===== config.mk =====
export PLATFORM = ihp-sg13g2
export DESIGN_NAME = mcast_split_dec
export DESIGN_NICKNAME = d
export VERILOG_FILES = /design/src/rtl/noc_mcast_pkg.sv /design/src/rtl/mcast_port_part.sv /design/src/rtl/mcast_split_dec.sv
export SDC_FILE = /design/constraint.sdc
export NUM_CORES = 1
export LEC_CHECK = 0
export BUFFER_PORTS_ARGS = -buffer_cell sg13g2_buf_2
export CAP_MARGIN = 40
export CORE_ASPECT_RATIO = 0.8
export CORE_MARGIN = 20
export CORE_UTILIZATION = 40
export CTS_BUF_LIST = sg13g2_buf_2
export DETAILED_ROUTE_END_ITERATION = 10
export MAX_ROUTING_LAYER = Metal4
export PLACE_DENSITY_LB_ADDON = 0.1
export SLEW_MARGIN = 20
export SYNTH_ARGS = -nofsm -noshare
export SYNTH_HDL_FRONTEND = slang
export SYNTH_SLANG_ARGS = --single-unit

===== constraint.sdc =====
create_clock -name clk -period 2.05 [get_ports clk]
set_input_delay 0.205 -clock clk [delete_from_list [all_inputs] [get_ports clk]]
set_output_delay 0.205 -clock clk [all_outputs]
set_load 0.005 [all_outputs]

===== src/rtl/noc_mcast_pkg.sv =====
// Purpose : shared port codes, splitter FSM states and mesh node-index helpers.
// Latency : n/a (types, constants and constant functions only).
// Backpr. : n/a.
// Node index convention: idx = x*YDIM + y, x = column, y = row.
package noc_mcast_pkg;

   localparam int NPORT = 5;

   localparam logic [2:0] PORT_LOCAL = 3'd0;
   localparam logic [2:0] PORT_NORTH = 3'd1;
   localparam logic [2:0] PORT_EAST  = 3'd2;
   localparam logic [2:0] PORT_SOUTH = 3'd3;
   localparam logic [2:0] PORT_WEST  = 3'd4;

   typedef enum logic {
      IDLE  = 1'b0,
      ISSUE = 1'b1
   } state_t;

   function automatic int node_x(input int idx, input int ydim);
      return idx / ydim;
   endfunction

   function automatic int node_y(input int idx, input int ydim);
      return idx % ydim;
   endfunction

   // Output port for destination (x,y) seen from router (mx,my).
   // yx_order=0 resolves the column first, yx_order=1 resolves the row first.
   function automatic logic [2:0] route_port(input int x, input int y,
                                             input int mx, input int my,
                                             input bit yx_order);
      logic [2:0] p;
      p = PORT_LOCAL;
      if (yx_order) begin
         if (y > my)      p = PORT_NORTH;
         else if (y < my) p = PORT_SOUTH;
         else if (x > mx) p = PORT_EAST;
         else if (x < mx) p = PORT_WEST;
      end else begin
         if (x > mx)      p = PORT_EAST;
         else if (x < mx) p = PORT_WEST;
         else if (y > my) p = PORT_NORTH;
         else if (y < my) p = PORT_SOUTH;
      end
      return p;
   endfunction

endpackage


===== src/rtl/mcast_port_part.sv =====
// Purpose : splits a destination bitmap into five disjoint per-port masks.
// Latency : combinational, 0 cycles.
// Backpr. : none; pure function of the bitmap.
// Ports   : bitmap (N-bit destination set) -> local/north/east/south/west_mask (N bits each).
// Config  : MCAST_YX_PART_EN selects YX partitioning; undefined gives XY.
module mcast_port_part
   import noc_mcast_pkg::*;
#(
   parameter int XDIM    = 4,
   parameter int YDIM    = 4,
   parameter int MY_XPOS = 0,
   parameter int MY_YPOS = 0
) (
   input  logic [XDIM*YDIM-1:0] bitmap,
   output logic [XDIM*YDIM-1:0] local_mask,
   output logic [XDIM*YDIM-1:0] north_mask,
   output logic [XDIM*YDIM-1:0] east_mask,
   output logic [XDIM*YDIM-1:0] south_mask,
   output logic [XDIM*YDIM-1:0] west_mask
);

   localparam int N = XDIM * YDIM;

`ifdef MCAST_YX_PART_EN
   localparam bit YX_ORDER = 1'b1;
`else
   localparam bit YX_ORDER = 1'b0;
`endif

   // Every node's port is fixed at elaboration, so each mask bit is just a
   // gated copy of the bitmap bit; exactly one mask owns each node.
   for (genvar i = 0; i < N; i++) begin : g_node
      localparam logic [2:0] PORT = route_port(node_x(i, YDIM), node_y(i, YDIM),
                                               MY_XPOS, MY_YPOS, YX_ORDER);
      assign local_mask[i] = bitmap[i] & (PORT == PORT_LOCAL);
      assign north_mask[i] = bitmap[i] & (PORT == PORT_NORTH);
      assign east_mask[i]  = bitmap[i] & (PORT == PORT_EAST);
      assign south_mask[i] = bitmap[i] & (PORT == PORT_SOUTH);
      assign west_mask[i]  = bitmap[i] & (PORT == PORT_WEST);
   end

endmodule


===== src/rtl/mcast_split_dec.sv =====
// Purpose : accepts a unicast/multicast header and issues one request per non-empty output port.
// Latency : first request registered 1 cycle after header acceptance.
// Backpr. : out_ready low holds the current request; in_ready low until the last request is taken.
// Ports   : clk, rst (sync, active high); in_valid/in_ready/in_um_type/in_uni_dst/in_mult_dst header
//           input; out_valid/out_ready/out_port/out_doc/out_last request output; err_empty pulse.
// Config  : MCAST_YX_PART_EN (in mcast_port_part) switches partitioning from XY to YX order.
module mcast_split_dec
   import noc_mcast_pkg::*;
#(
   parameter int XDIM    = 4,
   parameter int YDIM    = 4,
   parameter int MY_XPOS = 0,
   parameter int MY_YPOS = 0
) (
   input  logic                          clk,
   input  logic                          rst,
   input  logic                          in_valid,
   output logic                          in_ready,
   input  logic                          in_um_type,
   input  logic [$clog2(XDIM*YDIM)-1:0]  in_uni_dst,
   input  logic [XDIM*YDIM-1:0]          in_mult_dst,
   output logic                          out_valid,
   input  logic                          out_ready,
   output logic [2:0]                    out_port,
   output logic [XDIM*YDIM-1:0]          out_doc,
   output logic                          out_last,
   output logic                          err_empty
);

   localparam int N = XDIM * YDIM;

   state_t                  state;
   logic [N-1:0]            uni_bitmap;
   logic [N-1:0]            bitmap;
   logic [NPORT-1:0][N-1:0] part;
   logic [NPORT-1:0][N-1:0] pend;
   logic [NPORT-1:0][N-1:0] src;
   logic [NPORT-1:0][N-1:0] rest;
   logic                    found;
   logic [2:0]              sel_port;
   logic [N-1:0]            sel_doc;

   // Out-of-range unicast destinations match no bit and yield an empty bitmap.
   always_comb begin
      uni_bitmap = '0;
      for (int i = 0; i < N; i++) begin
         uni_bitmap[i] = (int'(in_uni_dst) == i);
      end
   end

   assign bitmap = in_um_type ? in_mult_dst : uni_bitmap;

   mcast_port_part #(
      .XDIM    (XDIM),
      .YDIM    (YDIM),
      .MY_XPOS (MY_XPOS),
      .MY_YPOS (MY_YPOS)
   ) u_part (
      .bitmap     (bitmap),
      .local_mask (part[0]),
      .north_mask (part[1]),
      .east_mask  (part[2]),
      .south_mask (part[3]),
      .west_mask  (part[4])
   );

   // One picker serves both the first request (fresh masks in IDLE) and the
   // following ones (pending masks in ISSUE), so empty ports cost no cycle.
   always_comb begin
      src      = (state == IDLE) ? part : pend;
      found    = 1'b0;
      sel_port = PORT_LOCAL;
      sel_doc  = '0;
      rest     = '0;
      for (int p = 0; p < NPORT; p++) begin
         if (!found && (|src[p])) begin
            found    = 1'b1;
            sel_port = 3'(p);
            sel_doc  = src[p];
         end else begin
            rest[p] = src[p];
         end
      end
   end

   assign in_ready = (state == IDLE) && !rst;

   always_ff @(posedge clk) begin
      if (rst) begin
         state     <= IDLE;
         pend      <= '0;
         out_valid <= 1'b0;
         out_port  <= PORT_LOCAL;
         out_doc   <= '0;
         out_last  <= 1'b0;
         err_empty <= 1'b0;
      end else begin
         err_empty <= 1'b0;
         case (state)
            IDLE: begin
               if (in_valid) begin
                  if (found) begin
                     state     <= ISSUE;
                     out_valid <= 1'b1;
                     out_port  <= sel_port;
                     out_doc   <= sel_doc;
                     out_last  <= ~(|rest);
                     pend      <= rest;
                  end else begin
                     err_empty <= 1'b1;
                  end
               end
            end
            ISSUE: begin
               // out_valid is always high in ISSUE, so out_ready alone completes the handshake.
               if (out_ready) begin
                  if (out_last) begin
                     state     <= IDLE;
                     out_valid <= 1'b0;
                     out_port  <= PORT_LOCAL;
                     out_doc   <= '0;
                     out_last  <= 1'b0;
                     pend      <= '0;
                  end else begin
                     out_port  <= sel_port;
                     out_doc   <= sel_doc;
                     out_last  <= ~(|rest);
                     pend      <= rest;
                  end
               end
            end
            default: state <= IDLE;
         endcase
      end
   end

endmodule

# Yosys cells after proc, flatten, opt, wreduce, memory -nomap -nowiden
# Index checks and enable logic that the tools add are counted.
[totals] reg_bits=103 elab_cells=105 in_bits=25
[classes] reduce_logical=20 muxes=52 bitwise=3 n_eq_ne=19
[ops] operator="80-bit two-way mux" n=5
[ops] operator="16-bit two-way mux" n=15
[ops] operator="80-bit one-hot mux with 2 select lines" n=1
[ops] operator="16-bit OR reduction" n=5
[ops] operator="80-bit OR reduction" n=1
[ops] operator="4-bit equality test, second input constant" n=8
[ops] operator="16-bit one-hot mux with 2 select lines" n=1
[ops] operator="3-bit two-way mux" n=7
[ops] operator="1-bit two-way mux" n=19
[ops] operator="4-bit by 3-bit equality test with 1-bit output, second input constant" n=4
[ops] operator="4-bit by 2-bit equality test with 1-bit output, second input constant" n=2
[ops] operator="2-bit != test, second input constant" n=4
[ops] operator="1-bit one-hot mux with 2 select lines" n=3
[ops] operator="3-bit one-hot mux with 2 select lines" n=1
[ops] operator="1-bit logical AND" n=5
[ops] operator="1-bit logical NOT" n=5
[ops] operator="4-bit by 1-bit equality test with 1-bit output, second input constant" n=1
[ops] operator="4-bit logical NOT" n=1
[ops] operator="4-bit AND reduction" n=1
[ops] operator="1-bit NOT" n=3
[ops] operator="3-bit AND reduction" n=1
[ops] operator="3-bit OR reduction" n=1

# Longest topological paths before layout
# Gate-level depths: netlist (run 1).
[logic_depth] word_depth=22 ltp_mapped=14 ltp_nobuf=8

# Hierarchy
# Synthesis (run 1) repeated with hierarchy kept, for this count alone.
[unflattened] cells_unflattened=762 area_unflattened_um2=10610.1
[modules_own_cells] module="mcast_split_dec" cells_per_inst=681 seq_area_each_um2=4262.0 area_each_um2=10022.2 instances=1
[modules_own_cells] module="mcast_port_part" cells_per_inst=81 seq_area_each_um2=0.0 area_each_um2=587.9 instances=1

# Worst setup path after synthesis (run 1)
# OpenSTA, ideal clock, no wires.
[synth_timing] path_kind="input-to-reg" from="input port in_um_type" to="register pend[44] (netlist bit)" cell_stages=14 slack_ps=366 t_arrival_ps=1555 path_cell_list="buf_8 -> nor2b_2 -> buf_8 -> a22oi_1 -> and4_1 -> nand4_1 -> buf_4 -> nand3b_1 -> buf_4 -> a221oi_1 -> buf_2 -> buf_8 -> nand2_1 -> o21ai_1"
[synth_between] elab_chain_len=18 elab_cells_between_ends=26 cone_classes="eq/ne (1); mux (13); reduce/logical (12)"
[synth_lines] item="start: declaration" line_no="mcast_split_dec.sv:19" rtl="input logic in_um_type,"
[synth_lines] item="16-bit two-way mux *" line_no="mcast_split_dec.sv:51" rtl="assign bitmap = in_um_type ? in_mult_dst : uni_bitmap;"
[synth_lines] item="80-bit two-way mux *" line_no="mcast_split_dec.sv:70" rtl="src = (state == IDLE) ? part : pend;"
[synth_lines] item="16-bit OR reduction" line_no="mcast_split_dec.sv:76" rtl="if (!found && (|src[p])) begin"
[synth_lines] item="1-bit two-way mux" line_no="mcast_split_dec.sv:76"
[synth_lines] item="1-bit logical NOT" line_no="mcast_split_dec.sv:76"
[synth_lines] item="1-bit logical AND" line_no="mcast_split_dec.sv:76"
[synth_lines] item="1-bit two-way mux" line_no="mcast_split_dec.sv:76"
[synth_lines] item="1-bit logical NOT" line_no="mcast_split_dec.sv:76"
[synth_lines] item="(+2 left out)"
[synth_lines] item="1-bit logical NOT" line_no="mcast_split_dec.sv:76"
[synth_lines] item="1-bit logical AND" line_no="mcast_split_dec.sv:76"
[synth_lines] item="1-bit two-way mux" line_no="mcast_split_dec.sv:76"
[synth_lines] item="1-bit logical NOT" line_no="mcast_split_dec.sv:76"
[synth_lines] item="1-bit logical AND" line_no="mcast_split_dec.sv:76"
[synth_lines] item="1-bit two-way mux" line_no="mcast_split_dec.sv:76"
[synth_lines] item="2-bit != test (no line)"
[synth_lines] item="3-bit AND reduction (no line)"
[synth_lines] item="end signal: assignment" line_no="mcast_split_dec.sv:108" rtl="pend <= rest;"
[synth_lines] item="end signal: assignment" line_no="mcast_split_dec.sv:128" rtl="pend <= rest;"
[synth_lines] item="end: declaration" line_no="mcast_split_dec.sv:36" rtl="logic [NPORT-1:0][N-1:0] pend;"
# Every way passes the cells marked *; elsewhere a longest branch is shown, timed or not. The select of a mux whose other input is x is not followed.
# A chain may end at the register's enable or synchronous reset.

# Worst setup path after layout (run 1)
[layout_timing] from="register pend[51] (netlist bit)" to="register out_doc[8]"
[layout_between] elab_chain_len=10 elab_cells_between_ends=16 cone_classes="eq/ne (1); mux (10); reduce/logical (5)"
[layout_lines] item="80-bit two-way mux *" line_no="mcast_split_dec.sv:70"
[layout_lines] item="16-bit OR reduction *" line_no="mcast_split_dec.sv:76"
[layout_lines] item="1-bit logical AND *" line_no="mcast_split_dec.sv:76"
[layout_lines] item="1-bit two-way mux" line_no="mcast_split_dec.sv:76"
[layout_lines] item="1-bit logical NOT" line_no="mcast_split_dec.sv:76"
[layout_lines] item="1-bit logical AND" line_no="mcast_split_dec.sv:76"
[layout_lines] item="16-bit two-way mux" line_no="mcast_split_dec.sv:76"
[layout_lines] item="16-bit two-way mux (on tied branches)" line_no="mcast_split_dec.sv:117, mcast_split_dec.sv:102"
[layout_lines] item="16-bit two-way mux (on tied branches)" line_no="mcast_split_dec.sv:116, mcast_split_dec.sv:101"
[layout_lines] item="16-bit one-hot mux with 2 select lines" line_no="mcast_split_dec.sv:99" rtl="case (state)"
[layout_lines] item="end signal: assignment" line_no="mcast_split_dec.sv:106" rtl="out_doc <= sel_doc;"
[layout_lines] item="end signal: assignment" line_no="mcast_split_dec.sv:126" rtl="out_doc <= sel_doc;"
[layout_lines] item="end: declaration" line_no="mcast_split_dec.sv:25" rtl="output logic [XDIM*YDIM-1:0] out_doc,"
# Marked as above.

==> results of run 1 <==
routing by layer:
metal   wire length [um]  vias to the layer above
Metal5                 0                        -
Metal4               896                        0
Metal3              9790                      117
Metal2              8060                     1832
Metal1                 -                     2046
worst register-to-register path: stages, from the launching register on:
cell      delay (ps)
dfrbpq_1         240
nor4_1           170
nand4_1          240
o21ai_1          290
nand2b_1         140
nor4_2           140
buf_2            140
a22oi_1          100
o21ai_1          210
a21o_1           120
Yosys cell counts:
master / number
buf_2: 8
dfrbpq_1: 87
nor3_2: 3
o21ai_1: 53
and2_1: 63
nor4_1: 17
nor4_2: 2
nor2_1: 18
a221oi_1: 17
a21oi_1: 26
nor2b_2: 1
nor3_1: 11
nand3b_1: 2
inv_1: 9
nand2b_1: 9
buf_1: 10
buf_4: 8
and4_1: 2
or4_1: 1
mux2_1: 4
nor2b_1: 6
a22oi_1: 16
nand4_1: 6
a21o_1: 12
and3_1: 2
xnor2_1: 1
nand3_1: 14
tiehi: 1
buf_8: 8
or2_1: 1
nand2_1: 55
a21oi_2: 5
what timing repair did:
item	4_1_cts	5_1_grt
pin swaps	0	2
hold endpoints to repair	0	1
setup endpoints to repair	1	75
gates resized for setup	1	8
hold buffers	0	1
setup buffers	0	4
layout make-up:
class                   count  area share (%)
clock inverters             9           0.511
repair buffers            114            11.0
inverters                   9           0.511
tie cells                  87            6.59
flip-flops and latches     87            44.5
multi-input cells         347            35.4
clock buffers              17            1.61
stage by stage:
step                TNS (ps)  area, sq um
detailed placement     -10.3         9300
global placement           0         9300
global route           -57.7         9590
CTS                        0         9510
floorplan                  0         8770
finish                     0         9590
power groups by stage:
stage          clock (W)  combinational, W  sequential (W)
4_1_cts         0.000576          0.000377         0.00233
5_1_grt         0.000641          0.000432         0.00233
6_report        0.000559          0.000391         0.00233
2_1_floorplan          0          0.000255         0.00238
3_5_place_dp           0          0.000373         0.00238
3_3_place_gp           0          0.000375         0.00238
state kept, by name, summed over array words and instances, names as in the netlist:
register   cells
err_empty      1
out_valid      1
out_doc       16
out_port       3
pend          64
out_last       1
state          1
cells by family after synthesis:
logic type | synth area share (%)
AO/OA/AOI/OAI | 16.7
AND/OR/NAND/NOR | 23.6
XOR/XNOR | 0.178
buffers and inverters | 6.13
multiplexers | 0.892
flip-flops | 52.4
other | 0.0892
cell usage in the layout (no fill, tap or decap):
| cell | instances |
|---|---|
| or4_1 | 1 |
| nor2b_2 | 1 |
| buf_8 | 5 |
| and3_1 | 2 |
| mux2_1 | 4 |
| or2_1 | 1 |
| buf_1 | 47 |
| dlygate4sd3_1 | 1 |
| nand2b_1 | 9 |
| tiehi | 87 |
| and4_1 | 2 |
| dfrbpq_2 | 1 |
| nor4_2 | 3 |
| buf_2 | 74 |
| a22oi_1 | 16 |
| a21oi_1 | 25 |
| a21o_1 | 12 |
| nor3_2 | 3 |
| nand2_1 | 55 |
| nor2_1 | 18 |
| dfrbpq_1 | 86 |
| nand3b_1 | 2 |
| and2_1 | 63 |
| nor4_1 | 16 |
| buf_4 | 4 |
| nand3_1 | 14 |
| a21oi_2 | 6 |
| nand4_1 | 6 |
| inv_1 | 18 |
| nor3_1 | 11 |
| xnor2_1 | 1 |
| o21ai_1 | 53 |
| nor2b_1 | 6 |
| a221oi_1 | 17 |
how the worst max path moves through the flow:
stage / startpoint / end / slack (ps) / cells past startpoint
after floorplan: in_um_type / pend[44]$_SDFFE_PP0P_ / 370 / 14
after global placement: in_um_type / out_port[0]$_SDFFE_PP0P_ / 10 / 12
after detailed placement: in_um_type / pend[39]$_SDFFE_PP0P_ / -10 / 12
after CTS: state$_SDFF_PP0_ / pend[39]$_SDFFE_PP0P_ / 60 / 12
after global routing: state$_SDFF_PP0_ / pend[39]$_SDFFE_PP0P_ / -30 / 12
final: pend[51]$_SDFFE_PP0P_ / out_doc[8]$_SDFFE_PP0P_ / 150 / 9
==> run metrics, run 1 <==
outcome complete, but fails checks; failing checks fanout limit; P_int about 0.0026 W; RePlAce Congestion 0.639; Distinct cells, synth 32; Clock Sinks 87; largest stage delay on the critical path a little under 300 ps; CTS Root Cell buf_2; CTS buffer count 17; number of DRC markers in iteration 0 approximately 170; Min-Delay Endpoint state$_SDFF_PP0_; Worst Path Max Fanout 5; Post-Layout Cell Count 670; Clock Latency Late Sink between 300 and 400 ps; Multi-input gate area 0.00339 sq mm; Worst Hold Class in -> reg; min-delay src in_valid; Final HPWL DP ~15,000 um; crit path DAT between 2000 and 2500 ps; Critical R2R Capture out_doc[8]$_SDFFE_PP0P_; ANT cells 0; routed vias about 4k; endpoints failing setup 0; post-synthesis sequential area ratio between 50% and 60%; maxcap violations 0; synthesized area just over 0.008 sq mm; GRT Metal3 Usage approximately 15%; largest net degree at the start of global routing 17; Tot Pwr 0.00328 W; clock transition at the registers of the reported paths about 80 ps; Worst Skew between 15 and 20 ps; Synth Register Bits 87; Metal4 Resource Use GR less than 1%; Min Hold Slack 119 ps; Final WS setup roughly 150 ps; reg2reg start pend[51]$_SDFFE_PP0P_; Crit Path Class reg -> reg; DRT antenna net count 0; Yosys top cell by area dfrbpq_1; Sw Ratio between 10% and 20%; vias in the first global route 4,369; # rows 33; CP endpoint kind flip-flop; DRC 0; TritonCTS clock tree done; register area roughly 0.0043 sq mm; DR WL/cell between 20 and 30 um; Via density roughly 6; f_max roughly 530 MHz; first-pass GRT wire length roughly 29,000 um; Core ar. 0.0198 sq mm; highest-delay cell along the critical path o21ai_1; NetSw between 0.0006 and 0.0007 W; PwrDens 342 mW/mm^2; antenna violations before repair 0; top cells by area, synth dfrbpq_1, and2_1, o21ai_1, nand2_1, a221oi_1; CP cell instances nor4_1, nand4_1, o21ai_1, nand2b_1, nor4_2, buf_2, a22oi_1, o21ai_1, a21o_1; pins over their fanout limit 1; layer with the highest usage Metal2; Peak VDD IR around 4500 uV; DIE HEIGHT 168 um; Sequential Power Share between 70% and 80%; logic gate share of total power a little under an eighth; I/O pin count 48; Die Wd 200 um; Die Area between 0.03 and 0.04 sq mm; Slew HR between 80% and 90%; GRT Residual Overflow 0; Final Hold Viols 0; Initial Util 41.1%; CP top delay family compound AO/OA/AOI/OAI gates; Min Clock Period, post-route 1900 ps; CP Data Required Time approximately 2300 ps; Metal2 Use GR roughly 16%; share of cells above drive strength 1 between 10 and 15%; Leak between 600 and 700 nW; Max clock buf depth 2; Slew Viols, Final 0; fill count about 1.2k; R2R depth 9; Synth warnings 1; Synth-to-Final Area Change 17.8%; period utilization between 90% and 100%; port buffer count 47; Least-Margin Pin Slew 307 ps; clock share of power between 15 and 20%; crit path buf inv count 1; Mean Syn Cell Area 17.0 sq um; post-synth top area share 52.4%; gr usage total about a tenth; final wirelength ~19,000 um; Nets between 600 and 700; Max H-tree Level 4; num tapcells 0; RSZ-0062 raised after global routing true; dpl ws -10.3 ps; CP most frequent cell o21ai_1; First-pass DRT Iterations 4; DP Cell Count 639; CP Launch Type flip-flop; Post-Syn Instances 478; Hold Path Stages 3; worst reg2reg setup slack ~150 ps; Finished Core Util 48.4%
No activity file was read; power rests on OpenSTA's default activity.
==> inputs of run 2 (changes only) <==
- BUFFER_PORTS_ARGS: -buffer_cell sg13g2_buf_2 -> -buffer_cell sg13g2_buf_1
- CTS_BUF_LIST: sg13g2_buf_2 -> default
==> run metrics, run 2 (same netlist as run 1, synthesis figures left out) <==
final wirelength ~19,000 um; CP cell instances nor2b_2, a22oi_1, and4_2, nand4_1, buf_2, nor3_2, o21ai_1, buf_4, a21oi_2, buf_8, and2_1; worst reg2reg setup slack around 140 ps; Sum Neg Setup Slack 0 ps; RePlAce Congestion 0.590; reg2reg start state$_SDFF_PP0_; Die Wd 200 um; highest-delay cell along the critical path dfrbpq_1; Top reg by flops pend; CTS buffer count 17; antenna violations before repair 0; routed vias a little under 4k; number of DRC markers in iteration 0 169; Slew Viols, Final 0; ANT cells 0; Core ar. 0.0198 sq mm; CTS Root Cell buf_8; First-pass DRT Iterations 4; DIE HEIGHT between 150 and 200 um; dpl ws 45.9 ps; CP top delay family simple AND/OR/NAND/NOR gates; Min Clock Period, post-route 1910 ps; layer with the highest usage Metal2; GRT Residual Overflow 0; Crit path depth 11; largest stage delay on the critical path between 200 and 250 ps; port buffer count 47; Via density between 5 and 6; largest registers pend: 64 flops, out_doc: 16 flops, out_port: 3 flops; Largest register FFs between 60 and 70; f_max between 500 and 600 MHz; PwrDens 444 mW/mm^2; CP Data Required Time roughly 2200 ps; DP Cell Count around 640; period utilization 93.0%; outcome complete, but fails checks; num tapcells 0; Clock Sinks 87; Nets just under 700; CP endpoint kind flip-flop; Leak 654 nW; endpoints failing setup 0; failing checks fanout limit; Post-Layout Cell Count 666; Die Area between 0.03 and 0.04 sq mm; Crit Path Class reg -> reg; most frequent cells in the layout dfrbpq_1, tiehi, buf_1, and2_1, nand2_1; maxcap violations 0; Worst Skew 6.71 ps; worst setup path startpoint state$_SDFF_PP0_; DRC 0; TritonCTS clock tree done; DRT antenna net count 0; Setup crit end pend[23]$_SDFFE_PP0P_; pins over their fanout limit 1; Min Hold Slack between 150 and 200 ps; Final WS setup approximately 140 ps; Synth-to-Final Area Change 23.8%; I/O pin count 48; Final Hold Viols 0; hold buffer count at CTS 0; Critical R2R Capture pend[23]$_SDFFE_PP0P_; share of cells above drive strength 1 8.56%; Final HPWL DP 15,400 um; Initial Util 41.1%; GRT Metal3 Usage between 10 and 15%; crit path DAT 2090 ps; gr usage total approximately 11%; Slew HR 87.1%; first-pass GRT wire length roughly 29,000 um; Metal2 Use GR 17.0%; DR WL/cell about 28 um; R2R depth 11; Max clock buf depth 2; Peak VDD IR between 9000 and 10,000 uV; # rows 33; Max H-tree Level 4; Metal4 Resource Use GR 0%; largest net degree at the start of global routing 17; Clock Latency Late Sink 300 ps; clock transition at the registers of the reported paths roughly 30 ps; Least-Margin Pin Slew around 320 ps; Worst Hold Class in -> reg; crit path buf inv count 3; vias in the first global route 4,130; Worst Path Max Fanout 8; CP Launch Type flip-flop; fill count roughly 1.2k
## run 2: changes by cell type in the layout (fill, tap and decap cells not counted), moves of 2 or more
cell    previous run  this run
buf_2             74        16
and4_1             2         0
buf_16             0        16
and4_2             0         2
buf_1             47        86
## run 2: worst reg2reg max path, stage delays in order, from the launching register on
cell	delay [ps]
dfrbpq_1	240
nor2b_2	120
a22oi_1	120
and4_2	230
nand4_1	180
buf_2	160
nor3_2	110
o21ai_1	110
buf_4	110
a21oi_2	170
buf_8	140
and2_1	90
## run 2: timing repair
action,CTS,global route
setup endpoints to repair,0,37
setup buffers,0,4
gates resized for setup,0,8
## run 2: worst min-delay path by stage
stage | cells past startpoint | startpoint | to
floorplan | 2 | pend[37]$_SDFFE_PP0P_ | pend[37]$_SDFFE_PP0P_
global placement | 2 | out_doc[6]$_SDFFE_PP0P_ | out_doc[6]$_SDFFE_PP0P_
detailed placement | 2 | out_doc[9]$_SDFFE_PP0P_ | out_doc[9]$_SDFFE_PP0P_
CTS | 2 | rst | pend[46]$_SDFFE_PP0P_
global route | 2 | rst | pend[46]$_SDFFE_PP0P_
finish | 2 | rst | pend[46]$_SDFFE_PP0P_
## run 2: layout make-up
type	count	area [sq um]	area share, %
Clock inverter	9	49.0	0.486
Tie cell	87	631	6.27
Timing Repair Buffer	110	931	9.24
Inverter	9	49.0	0.486
Clock buffer	17	749	7.44
Multi-Input combinational cell	347	3410	33.8
Sequential cell	87	4260	42.3
## run 2: power by group
| group | switching [W] | internal [W] |
|---|---|---|
| logic | 0.000247 | 0.000135 |
| registers | 0.0000168 | 0.00234 |
| clock network | 0.000554 | 0.00118 |
## run 2: metrics by stage
stage	power (W)	cell area [sq um]	utilization, %
3_5_place_dp	0.00275	9200	46.4
4_1_cts	0.00449	9990	50.4
2_1_floorplan	0.00263	8770	-
6_report	0.00448	10100	50.8
3_3_place_gp	0.00274	9200	46.4
5_1_grt	0.00461	10100	50.8
## run 2: per-layer routing
metal   part of all wire (%)  wire length, um  vias up
Metal3                    52             9670       75
Metal2                    46             8610     1800
Metal1                     -                -     2046
Metal4                   2.4              446        0
Metal5                     0                0        -
==> inputs of run 3 (changes only) <==
- BUFFER_PORTS_ARGS: -buffer_cell sg13g2_buf_1 -> default
- DONT_BUFFER_PORTS: default -> 1
==> run metrics, run 3 (same netlist as run 1, synthesis figures left out) <==
outcome complete, but fails checks; failing checks fanout limit; CP Launch Type flip-flop; Clock Latency Late Sink approximately 300 ps; TritonCTS clock tree done; Sw Ratio between 10% and 20%; number of DRC markers in iteration 0 between 150 and 200; Crit path depth 11; Slew HR 88.3%; crit path DAT approximately 2100 ps; port buffer count 0; Synth-to-Final Area Change 18.8%; Worst Hold Class in -> reg; RePlAce Congestion approximately 0.60; Critical R2R Capture out_doc[11]$_SDFFE_PP0P_; Multi-input gate area ~0.0034 sq mm; Metal4 routed WL roughly 650 um; # rows 33; Final HPWL DP about 15,000 um; period utilization between 90 and 100%; f_max around 520 MHz; pins over their fanout limit 1; CP most frequent cell buf_2; Core ar. 0.0198 sq mm; first-pass GRT wire length about 28,000 um; I/O pin count 48; CTS buffer count 17; CTS Root Cell buf_8; PwrDens roughly 460 mW/mm^2; crit path buf inv count 4; antenna violations before repair 0; fill count 1,161; Top reg by flops pend; reg2reg start state$_SDFF_PP0_; Min-Delay Endpoint pend[34]$_SDFFE_PP0P_; CP endpoint kind flip-flop; Crit Path Class reg -> reg; vias in the first global route slightly below 4k; largest net degree at the start of global routing 17; ANT cells 0; clock share of power between 30% and 40%; endpoints failing setup 0; num tapcells 0; Clock Sinks slightly below 90; placed cell areas between 0.008 and 0.009 sq mm; largest registers pend: 64 flops, out_doc: 16 flops, out_port: 3 flops; CP cell instances nor2b_2, buf_2, a21o_1, nor3_2, nand4_1, buf_2, nor4_2, buf_1, buf_2, a221oi_1, o21ai_1; routed vias approximately 3.8k; Via density between 6 and 7; clock transition at the registers of the reported paths about 30 ps; DR WL/cell 30.5 um; Least-Margin Pin Slew just under 300 ps; DIE HEIGHT 168 um; R2R depth 11; register area about 0.0043 sq mm; most frequent cells in the layout dfrbpq_1, tiehi, and2_1, nand2_1, o21ai_1; worst reg2reg setup slack 130 ps; Worst Skew slightly below 6 ps; post-layout instance area approximately 0.0097 sq mm; Final Hold Viols 0; Max H-tree Level 4; Peak VDD IR roughly 8000 uV; CP top delay family buffers and inverters; NetSw roughly 0.0008 W; largest stage delay on the critical path 240 ps; Max clock buf depth 2; Die Wd roughly 200 um; Finished Core Util approximately half; GRT Residual Overflow 0; gr usage total 10.5%; worst setup path startpoint state$_SDFF_PP0_; DRT Metal2 WL between 8000 and 9000 um; DRT antenna net count 0; CP Data Required Time 2220 ps; Slew Viols, Final 0; logic gate share of total power under 10%; First-pass DRT Iterations 4; Die Area ~0.033 sq mm; P_int 0.00363 W; Metal3 routed WL slightly below 10,000 um; Nets roughly 640; Hold Path Stages 2; maxcap violations 0; Largest register FFs 64; min-delay src rst; Initial Util between 40 and 50%; Min Clock Period, post-route 1920 ps; Sequential Power Share 53.5%; highest-delay cell along the critical path dfrbpq_1; Leak about 700 nW; DRC 0; share of cells above drive strength 1 around 7.8%; final wirelength roughly 19,000 um; Worst Path Max Fanout 7
-- run 3: cell types whose count changed in the layout (fill, tap and decap cells not counted), sizes merged --
cell,delta
buf,-50
dlygate4sd3,+2
-- run 3: repair_timing --
| item | CTS | global route |
|---|---|---|
| gates resized for setup | 1 | 11 |
| setup endpoints to repair | 1 | 56 |
| setup buffers | 0 | 6 |
| hold endpoints to repair | 10 | 0 |
| pin swaps | 0 | 2 |
| hold buffers | 2 | 0 |
-- run 3: worst max-delay path by stage --
stage / end / slack (ps)
CTS: out_doc[9]$_SDFFE_PP0P_ / 80
global placement: out_doc[11]$_SDFFE_PP0P_ / 30
global route: out_doc[9]$_SDFFE_PP0P_ / -3
finish: out_doc[11]$_SDFFE_PP0P_ / 130
detailed placement: out_doc[9]$_SDFFE_PP0P_ / 7
floorplan: pend[44]$_SDFFE_PP0P_ / 370
-- run 3: final cells by class --
cell class / instances / share of cell area [%]
inverters: 9 / 0.507
tie cells: 87 / 6.53
clock inverters: 9 / 0.507
flip-flops and latches: 87 / 44.1
clock buffers: 17 / 7.75
multi-input cells: 347 / 35.3
repair buffers: 62 / 5.35
-- run 3: routing by layer --
layer   up-vias  GRT usage, %  part of all wire [%]
Metal1     1950             -                     -
Metal3      110          14.5                    53
Metal2     1772          16.1                    44
Metal5        -             -                     0
Metal4        0             0                   3.4
-- run 3: power by group through the flow --
stage	registers, W	clock network [W]	logic [W]
after global routing	0.00237	0.00182	0.000363
after global placement	0.00239	0	0.000309
after CTS	0.00237	0.00175	0.000315
after floorplan	0.00238	0	0.000255
after detailed placement	0.00239	0	0.000308
final	0.00237	0.00172	0.000333
-- run 3: metrics by stage --
| stage | setup TNS [ps] | hold WS, ps | setup slack, ps | power (W) | instances |
|---|---|---|---|---|---|
| after global routing | -3.37 | 28.4 | -3.37 | 0.00455 | 618 |
| after detailed placement | 0 | 279 | 7.20 | 0.00270 | 583 |
| after global placement | 0 | 277 | 33.5 | 0.00270 | 583 |
| after CTS | 0 | 44.8 | 78.7 | 0.00443 | 611 |
| final | 0 | 46.5 | 130 | 0.00442 | 618 |
| after floorplan | 0 | 262 | 366 | 0.00263 | 564 |
